File: src/rtl/rps_arbiter.sv
// rps_arbiter: DMA channel arbiter with rotating or fixed priority.
// Ports: clk, rst (sync, active-high), en, rot_mode, req/mask [NCH],
//   done -> grant [NCH] one-hot, grant_id, busy, hi_ptr (priority head).
module rps_arbiter #(
   parameter int NCH = 4,
   parameter int IDW = $clog2(NCH)
) (
   input  logic           clk,
   input  logic           rst,
   input  logic           en,
   input  logic           rot_mode,
   input  logic [NCH-1:0] req,
   input  logic [NCH-1:0] mask,
   input  logic           done,
   output logic [NCH-1:0] grant,
   output logic [IDW-1:0] grant_id,
   output logic           busy,
   output logic [IDW-1:0] hi_ptr
);

   typedef enum logic {
      S_IDLE = 1'b0,
      S_OWN  = 1'b1
   } state_t;

   state_t         r_state;
   state_t         w_state_nxt;
   logic [NCH-1:0] r_grant;
   logic [NCH-1:0] w_grant_nxt;
   logic [IDW-1:0] r_gid;
   logic [IDW-1:0] w_gid_nxt;
   logic [IDW-1:0] r_hi;
   logic [IDW-1:0] w_hi_nxt;

   logic [NCH-1:0] w_elig;
   logic [IDW-1:0] w_start;
   logic [IDW-1:0] w_rot;
   logic [IDW-1:0] w_win_id;
   logic           w_win_vld;
   logic [IDW:0]   w_sum;

   assign w_elig  = req & ~mask;
   assign w_start = rot_mode ? r_hi : '0;
   assign w_rot   = (r_gid == IDW'(NCH - 1)) ? '0 : r_gid + 1'b1;

   // Circular scan from w_start; index wraps explicitly so NCH
   // need not be a power of two.
   always_comb begin
      w_win_vld = 1'b0;
      w_win_id  = '0;
      w_sum     = '0;
      for (int i = 0; i < NCH; i++) begin
         w_sum = {1'b0, w_start} + (IDW + 1)'(i);
         if (w_sum >= (IDW + 1)'(NCH))
            w_sum = w_sum - (IDW + 1)'(NCH);
         if (!w_win_vld && w_elig[w_sum[IDW-1:0]]) begin
            w_win_vld = 1'b1;
            w_win_id  = w_sum[IDW-1:0];
         end
      end
   end

   // State register
   always_ff @(posedge clk) begin
      if (rst) begin
         r_state <= S_IDLE;
         r_grant <= '0;
         r_gid   <= '0;
         r_hi    <= '0;
      end else begin
         r_state <= w_state_nxt;
         r_grant <= w_grant_nxt;
         r_gid   <= w_gid_nxt;
         r_hi    <= w_hi_nxt;
      end
   end

   // Next-state logic; a disable aborts without rotating the pointer
   always_comb begin
      w_state_nxt = r_state;
      w_grant_nxt = r_grant;
      w_gid_nxt   = r_gid;
      w_hi_nxt    = r_hi;
      if (!en) begin
         w_state_nxt = S_IDLE;
         w_grant_nxt = '0;
         w_gid_nxt   = '0;
      end else begin
         unique case (r_state)
            S_IDLE: begin
               if (w_win_vld) begin
                  w_state_nxt           = S_OWN;
                  w_grant_nxt           = '0;
                  w_grant_nxt[w_win_id] = 1'b1;
                  w_gid_nxt             = w_win_id;
               end
            end
            S_OWN: begin
               if (done) begin
                  w_state_nxt = S_IDLE;
                  w_grant_nxt = '0;
                  w_gid_nxt   = '0;
                  if (rot_mode)
                     w_hi_nxt = w_rot;
               end
            end
            default: begin
               w_state_nxt = S_IDLE;
               w_grant_nxt = '0;
               w_gid_nxt   = '0;
            end
         endcase
      end
   end

   // Outputs
   always_comb begin
      grant    = r_grant;
      grant_id = r_gid;
      busy     = (r_state == S_OWN);
      hi_ptr   = r_hi;
   end

endmodule

File: config.mk
export PLATFORM = ihp-sg13g2
export DESIGN_NAME = rps_arbiter
export DESIGN_NICKNAME = d
export VERILOG_FILES = /design/src/rtl/rps_arbiter.sv
export SDC_FILE = /design/constraint.sdc
export NUM_CORES = 1
export LEC_CHECK = 0
export BUFFER_PORTS_ARGS = -buffer_cell sg13g2_buf_2
export CAP_MARGIN = 10
export CORE_MARGIN = 20
export CORE_UTILIZATION = 25
export CTS_CLUSTER_DIAMETER = 150
export DETAILED_ROUTE_END_ITERATION = 7
export PLACE_DENSITY = 0.51
export SYNTH_ARGS = -nofsm -noshare
export SYNTH_HDL_FRONTEND = slang
export SYNTH_SLANG_ARGS = --single-unit
File: constraint.sdc
create_clock -name clk -period 1.51 [get_ports clk]
set_input_delay 0.151 -clock clk [delete_from_list [all_inputs] [get_ports clk]]
set_output_delay 0.151 -clock clk [all_outputs]
set_load 0.03 [all_outputs]
-- Word-level counts from Yosys, hierarchy flattened
Cells that the tools add are included.
- register bits: 9
- input bits: 13
- $add $sub $neg: 8
- order comparisons: 10
- equal/unequal tests: 3
- mux-type cells: 33
- bitwise logic cells: 4
- reductions and logical operators: 10
- operators by type and width (operator ; count):
    $mux W2 ; 12
    $lt A2 B3 Y1 const B ; 5
    $mux W1 ; 11
    $ge A3 B3 Y1 const B ; 3
    $bmux W1 S2 ; 4
    $mux W4 ; 2
    $pmux W4 S2 ; 1
    $sub A2 B1 Y2 const B ; 4
    $add A2 B2 Y3 const B ; 2
    $and A4 B4 Y4 ; 1
    $logic_and A1 B1 Y1 ; 4
    $ne A2 B2 Y1 const B ; 2
    $not A4 Y4 ; 1
    $pmux W2 S2 ; 1
    $reduce_and A4 Y1 ; 1
    $add A2 B1 Y3 const B ; 1
    $ge A2 B3 Y1 const B ; 1
    $logic_not A1 Y1 ; 3
    $add A2 B1 Y2 const B ; 1
    $demux W1 S2 ; 1
    $eq A2 B2 Y1 const B ; 1
    $ge A2 B1 Y1 const B ; 1
    $not A1 Y1 ; 2
    $pmux W1 S2 ; 1
    other kinds (2) ; 2

-- Depth between registers and ports, before layout
Gate-level depths: netlist (run 1).
- word-level depth: 21
- mapped depth: 6
- mapped depth without buffers: 6

-- Worst setup path before layout (run 1)
Ideal clock, no wire load.
- path kind: register to register
- from: register r_hi[0] (netlist: hi_ptr[0])
- to: register r_grant[3] (netlist: grant[3])
- library setup time: 129 ps
- data arrival time: 1122 ps
- path slack: 260 ps
- stages on the path, launching flop included: 7
- buffers on the path: 0
- period minus slack after synthesis: 1250 ps
- cell sequence: dfrbpq_1 > nand2_2 > mux2_2 > mux2_1 > a21o_1 > xnor2_1 > o21ai_1
- cells in the longest elaborated chain, start to end: 21
- elaborated cells on any way between the ends: 47
- classes of those cells: 7 x add/sub; 6 x order compare; 1 x eq/ne; 25 x mux; 8 x reduce/logical
- ends and longest elaborated chain (item ; RTL line ; source):
    from (decl) ; 32 ; logic [IDW-1:0] r_hi;
    from (signal assigned) ; 74 ; r_hi <= w_hi_nxt;
    $mux W2 (*) ; 43 ; assign w_start = rot_mode ? r_hi : '0;
    parallel branches: the longest is 20 deep, another holds $add A2 B1 Y3 ; -- ;
    to (signal assigned) ; 72 ; r_grant <= w_grant_nxt;
    to (decl) ; 28 ; logic [NCH-1:0] r_grant;
Every way passes the cells marked *. The select of a mux whose other input is x is not followed.
A chain may end at the register's enable or synchronous reset.

-- Worst setup path in the final report (run 1)
- from: register r_hi[0] (netlist: hi_ptr[0])
- to: register r_grant[2] (netlist: grant[2])
The elaborated chain is that of the path after synthesis.

==> out/qor.log, run 1 <==
[run_status] run status finished clean
[cts] CTS clk-pin slew, worst paths 0.06 ns
[floorplan] initial core utilization 26.9%
[pwr] P_leak 0.188 uW
[synthesis] sequential fraction of the synthesis area 37.4%
[timing] count of endpoints failing setup in the final report 0
[floorplan] well-tap cell count 0
[worst_setup_path] required time of the critical path 1.54 ns
[worst_setup_path] worst r2r path cells 6
[timing] Achievable Freq 0.753 GHz
[synthesis] simple-gate share of the synthesized area 27.8%
[grt] global routing Metal3 resource utilization 4.96%
[detailed_routing] first drt pass iteration count 4
[timing] actual slew at the worst max-slew pin 0.217 ns
[synthesis] most used flip-flop cell after synthesis dfrbpq_1
[layout] filler cell count 293
[floorplan] width of the die 109 microns
[floorplan] Site Rows 17
[detailed_routing] total length of routed wires 2.40 mm
[detailed_routing] drc violations 0
[cts] cell at the root of the clock tree buf_2
[cts] CTS tree built
[synthesis] largest cells by area after synthesis dfrbpq_1 (37%), mux2_2 (10%), nand2b_1 (6.2%), o21ai_1 (5.4%), nand3_1 (4.6%)
[floorplan] die footprint 11800 sq um
[grt] pin count of the biggest net entering global routing 8
[timing] RSZ-0062 raised after global routing no
[worst_setup_path] arrival time at the worst endpoint 1.36 ns
[grt] antenna violations before repair 0
[synthesis] cell taking the most area after synthesis dfrbpq_1
[worst_setup_path] reg2reg start hi_ptr[0]
[cts] insertion delay to the later sink of the worst-skew pair 0.16 ns
[placement] placer congestion estimate 0.518
[floorplan] Die Y 109 microns
[detailed_routing] via density per instance 5.35
[synthesis] Commonest cells post-synth dfrbpq_1 (9), nand2b_1 (8), nor2_1 (7), o21ai_1 (7)
[grt] peak-usage layer in the global routing report Metal2
[synthesis] count of unique library cells instantiated by Yosys 22
[synthesis] synthesized-area fraction occupied by ao, oa, aoi and oai cells 14.5%
[timing] Slew HR 91.3%
[detailed_routing] drt wl/cell 21.6 microns
[worst_setup_path] type of the setup path with the least slack reg -> reg
[layout] Area growth, synth to finish 23.8%
[worst_setup_path] sort of element at the end of the critical path flip-flop
[cts] CTS hold repair buffers 0
[detailed_routing] post-route Metal2 wirelength 1.31 mm
[detailed_routing] Antenna Nets Post-Route 0
[grt] Metal2 Use GR 7.16%
[timing] WHS 0.119 ns
[floorplan] total I/O pin count 22
[cts] Resized Gates After CTS 0
[detailed_routing] Starting DRT DRC Count 33
[synthesis] Synth top area share 37.4%
[detailed_routing] total length of routed Metal3 wires 1.09 mm
[synthesis] Post-Synthesis Mean Instance Area 15.1 sq um
[timing] number of max-slew violations in the final report 0
[timing] number of max-fanout violations in the final report 0
[synthesis] most used standard cell by instance count after synthesis dfrbpq_1
[pwr] maximum ir drop on the vdd rail 0.941 mV
[worst_hold_path] number of instances on the worst hold path 2
[worst_setup_path] reg-to-reg endpoint grant[2]
[layout] Diodes inserted 0
[worst_setup_path] buffers plus inverters on the worst setup path 0
[worst_hold_path] WHS Endpoint hi_ptr[1]
[grt] global routing Metal4 resource utilization 0%
[timing] final hold violation count 0
[detailed_routing] Metal4 routed WL 0 microns
[grt] vias in the first global route 618
[synthesis] largest family of logic cells by synthesized area simple AND/OR/NAND/NOR gates
[grt] GRT Util Overall 2.96%
[cts] clock net sink count 9
[grt] first-pass GRT wire length 3.82 mm
[timing] Final TNS setup 0 ns
[run] max-cap check violation count 0
[worst_hold_path] Worst Hold Class in -> reg
[pwr] power density cells 354 nW/um^2
[layout] share of post-route cells with drive strength above 1 28.8%
[grt] aggregate global routing overflow 0
[worst_setup_path] Largest delay share family, worst path compound AO/OA/AOI/OAI gates
[timing] share of the cycle needed by the critical path after routing 88.0%
[synthesis] cell area after technology mapping 1180 sq um
[detailed_routing] total number of vias 594
[worst_setup_path] slack of the worst reg-to-reg path 0.18 ns
[timing] post-route minimum period 1.33 ns
[synthesis] number of warnings reported in the yosys synthesis log 1
[layout] final net count 125
[synthesis] multiplexer area fraction after synthesis 14.9%
[synthesis] flops & latches, synth 9
[worst_setup_path] worst-path cell chain nand2_2 -> mux2_2 -> a21o_1 -> a221oi_1 -> nand2_1 -> o21ai_1
[cts] CTS buffer count 3
[worst_setup_path] Slowest-stage cell, CP dfrbpq_1
[cts] deepest level of the CTS H-tree 1
[synthesis] post-synthesis cell count 78
[worst_setup_path] CP Launch Type flip-flop
[worst_setup_path] peak per-stage delay on the critical path 0.26 ns
[worst_hold_path] hold path start rst
[worst_setup_path] maximum fanout encountered on the critical timing path 7
[timing] worst clock skew 0.00605 ns
[synthesis] xor/xnor share of the synthesized area 2.46%
[placement] number of port buffers 21
[cts] Post CTS Setup Buffer Count 0
[cts] Max Buffers Root-to-Sink 2
[placement] half-perimeter wire length after detailed placement 2.05 mm
[floorplan] area of the core 4380 sq um
cells in the final DEF (no fill, tap or decap):
master    count
dfrbpq_1      9
nand2_2       1
tiehi         9
xnor2_1       2
and3_1        1
o21ai_1       7
nand2_1       2
nor4_2        1
buf_2        24
mux4_1        1
mux2_1        1
nand3_1       6
a21o_1        2
nor2_1        7
mux2_2        6
a221oi_1      1
a22oi_1       2
a21oi_1       5
nor3_1        3
nor2b_1       6
nand2b_1      8
and2_1        1
inv_1         6
cell families (layout without fill, tap and decap cells):
| family | after synthesis | count (layout) |
|---|---|---|
| other cells | 1 | 9 |
| mux | 8 | 8 |
| flops | 9 | 9 |
| xor+xnor | 2 | 2 |
| simple gates | 36 | 36 |
| compound gates | 17 | 17 |
| buf+inv | 5 | 30 |
layer usage:
metal   part of all wire (%)  vias up
Metal5                     0        -
Metal4                     0        0
Metal3                    46        0
Metal2                    54      257
Metal1                     -      337
cell type report:
type                    count  area (sq um)  share of cell area [%]
multi-input cells          63           704                    48.2
inverters                   5          27.2                    1.86
flip-flops and latches      9           441                    30.2
tie cells                   9          65.3                    4.47
clock inverters             1          5.44                   0.373
clock buffers               3          27.2                    1.86
repair buffers             21           191                    13.0
worst max path at each step:
stage                          from        to  depth (start not counted)
final                     hi_ptr[0]  grant[2]                          6
after global routing      hi_ptr[0]  grant[2]                          6
after CTS                 hi_ptr[0]  grant[2]                          6
after global placement    hi_ptr[0]  grant[3]                          6
after floorplan           hi_ptr[0]  grant[3]                          6
after detailed placement  hi_ptr[0]  grant[2]                          6
stage by stage:
| step | instances | cell area (sq um) | utilization [%] | setup slack, ns | power [uW] |
|---|---|---|---|---|---|
| floorplan | 86 | 1240 | - | 0.260 | 396 |
| global placement | 107 | 1430 | 32.6 | 0.263 | 425 |
| detailed placement | 107 | 1430 | 32.6 | 0.211 | 425 |
| CTS | 111 | 1460 | 33.3 | 0.175 | 522 |
| global route | 111 | 1460 | 33.3 | 0.0580 | 542 |
| finish | 111 | 1460 | 33.3 | 0.182 | 516 |
registers in the layout, indices dropped and copies added, names as in the netlist:
signal	count
busy	1
grant	4
grant_id	2
hi_ptr	2
where the power goes:
part / switching (uW) / internal (uW)
combinational: 44.5 / 38.8
clock: 55.6 / 41.6
sequential: 4.74 / 331
total: 105 / 411
Note: power is estimated with default switching activity, not from simulation.
==> inputs of run 2 (changes only) <==
--- a/config.mk
+++ b/config.mk
@@ -7,11 +7,13 @@
 export LEC_CHECK = 0
 export BUFFER_PORTS_ARGS = -buffer_cell sg13g2_buf_2
 export CAP_MARGIN = 10
+export CELL_PAD_IN_SITES_DETAIL_PLACEMENT = 0
+export CELL_PAD_IN_SITES_GLOBAL_PLACEMENT = 2
 export CORE_MARGIN = 20
 export CORE_UTILIZATION = 25
 export CTS_CLUSTER_DIAMETER = 150
 export DETAILED_ROUTE_END_ITERATION = 7
-export PLACE_DENSITY = 0.51
+export PLACE_DENSITY = 0.72
 export SYNTH_ARGS = -nofsm -noshare
 export SYNTH_HDL_FRONTEND = slang
 export SYNTH_SLANG_ARGS = --single-unit
==> run 2 against run 1 <==
Against the previous run: design area unchanged; total power rose by 0.13%; first-iteration DRC count shrank 36%; die area is the same; register-to-register slack hardly changed; critical endpoint unchanged; largest cell class unchanged; highest routed layer is now Metal4.
==> out/qor.log, run 2 (synthesized netlist as in run 1, its figures left out) <==
[detailed_routing] total length of routed wires 2.48 mm
[timing] worst-case setup margin in the final layout 0.197 ns
[layout] Area growth, synth to finish 23.8%
[cts] insertion delay to the later sink of the worst-skew pair 0.16 ns
[cts] CTS clk-pin slew, worst paths 0.06 ns
[layout] commonest non-fill, non-tap cell in the layout buf_2
[floorplan] initial core utilization 26.9%
[timing] Slew HR 91.3%
[cts] Max Buffers Root-to-Sink 2
[grt] pin count of the biggest net entering global routing 8
[floorplan] die footprint 11800 sq um
[worst_hold_path] Worst Hold Class in -> reg
[layout] Diodes inserted 0
[cts] CTS buffer count 3
[floorplan] Site Rows 17
[detailed_routing] post-route Metal2 wirelength 1.46 mm
[detailed_routing] total number of vias 614
[cts] Resized Gates After CTS 0
[timing] share of the cycle needed by the critical path after routing 87.0%
[grt] GRT Util Overall 3.05%
[worst_setup_path] sort of element at the end of the critical path flip-flop
[cts] CTS tree built
[timing] actual slew at the worst max-slew pin 0.218 ns
[cts] CTS hold repair buffers 0
[detailed_routing] drt wl/cell 22.3 microns
[grt] aggregate global routing overflow 0
[timing] RSZ-0062 raised after global routing no
[run] max-cap check violation count 0
[cts] Post CTS Setup Buffer Count 0
[floorplan] area of the core 4380 sq um
[detailed_routing] total length of routed Metal3 wires 1.01 mm
[worst_setup_path] arrival time at the worst endpoint 1.34 ns
[timing] Achievable Freq 0.761 GHz
[layout] highest-count cells in the layout ignoring fill and taps buf_2 (24), dfrbpq_1 (9), tiehi (9), nand2b_1 (8)
[timing] count of endpoints failing setup in the final report 0
[layout] number of non-filler instances in the completed layout 111
[worst_setup_path] CP Launch Type flip-flop
[cts] deepest level of the CTS H-tree 1
[floorplan] total I/O pin count 22
[worst_setup_path] maximum fanout encountered on the critical timing path 7
[detailed_routing] Antenna Nets Post-Route 0
[worst_setup_path] required time of the critical path 1.54 ns
[placement] worst setup slack after placement 0.201 ns
[cts] clock net sink count 9
[grt] antenna violations before repair 0
[placement] number of port buffers 21
[timing] Final TNS setup 0 ns
[floorplan] width of the die 109 microns
[grt] first-pass GRT wire length 3.96 mm
[timing] number of max-slew violations in the final report 0
[detailed_routing] Metal4 routed WL 10 microns
[worst_setup_path] type of the setup path with the least slack reg -> reg
[grt] vias in the first global route 648
[layout] filler cell count 298
[pwr] power density cells 354 nW/um^2
[detailed_routing] Starting DRT DRC Count 21
[layout] final net count 125
[layout] Largest register FFs 4
[placement] placer congestion estimate 0.523
[layout] Finished Core Util 33.3%
[detailed_routing] drc violations 0
[pwr] P_leak 0.187 uW
[detailed_routing] first drt pass iteration count 4
[floorplan] well-tap cell count 0
[timing] final hold violation count 0
[pwr] maximum ir drop on the vdd rail 2.46 mV
[timing] post-route minimum period 1.31 ns
[timing] worst clock skew 0.00322 ns
[placement] Placed Cells 107
[run_status] run status finished clean
[detailed_routing] via density per instance 5.53
[floorplan] Die Y 109 microns
[timing] number of max-fanout violations in the final report 0
[cts] cell at the root of the clock tree buf_2
[layout] share of post-route cells with drive strength above 1 28.8%
[placement] half-perimeter wire length after detailed placement 2.11 mm
[run 2: final cells by class]
class                      instances  area, sq um  share of cell area [%]
clock buffer                       3         27.2                    1.86
clock inverter                     1         5.44                   0.373
inverter                           5         27.2                    1.86
multi-input combinational         63          704                    48.2
sequential                         9          441                    30.2
tie                                9         65.3                    4.47
timing repair buffer              21          191                    13.0
[run 2: path summary, 6_finish.rpt]
kind	start	to	slack, ns	cells after the start
worst max-delay path	hi_ptr[0]	grant[2]	0.20	6
worst min-delay path	rst	hi_ptr[1]	0.12	2
worst max register to register	hi_ptr[0]	grant[2]	0.20	6
worst min register to register	grant[0]	grant[0]	0.29	2
[run 2: power breakdown]
| group | total (uW) | switching, uW | internal (uW) |
|---|---|---|---|
| sequential | 336 | 4.80 | 331 |
| combinational | 83.6 | 44.7 | 38.8 |
| clock | 97.7 | 55.9 | 41.6 |
[run 2: metrics by stage]
step | area [sq um] | total power [uW] | hold WS, ns
floorplan | 1240 | 396 | 0.207
global placement | 1430 | 425 | 0.280
detailed placement | 1430 | 425 | 0.283
CTS | 1460 | 522 | 0.116
global route | 1460 | 540 | 0.114
finish | 1460 | 517 | 0.122
[run 2: metal layers]
metal	vias to the layer above	global-route usage (%)	part of all wire, %
Metal1	339	-	-
Metal2	271	8.33	59
Metal3	4	4.39	41
Metal4	0	0	0.40
Metal5	-	0	0
[run 2: critical path, cell delays in order, from the launching register on]
cell and delay, ns:
dfrbpq_1 0.25, nand2_2 0.17, mux2_2 0.21, a21o_1 0.12, a221oi_1 0.20, nand2_1 0.11
o21ai_1 0.11
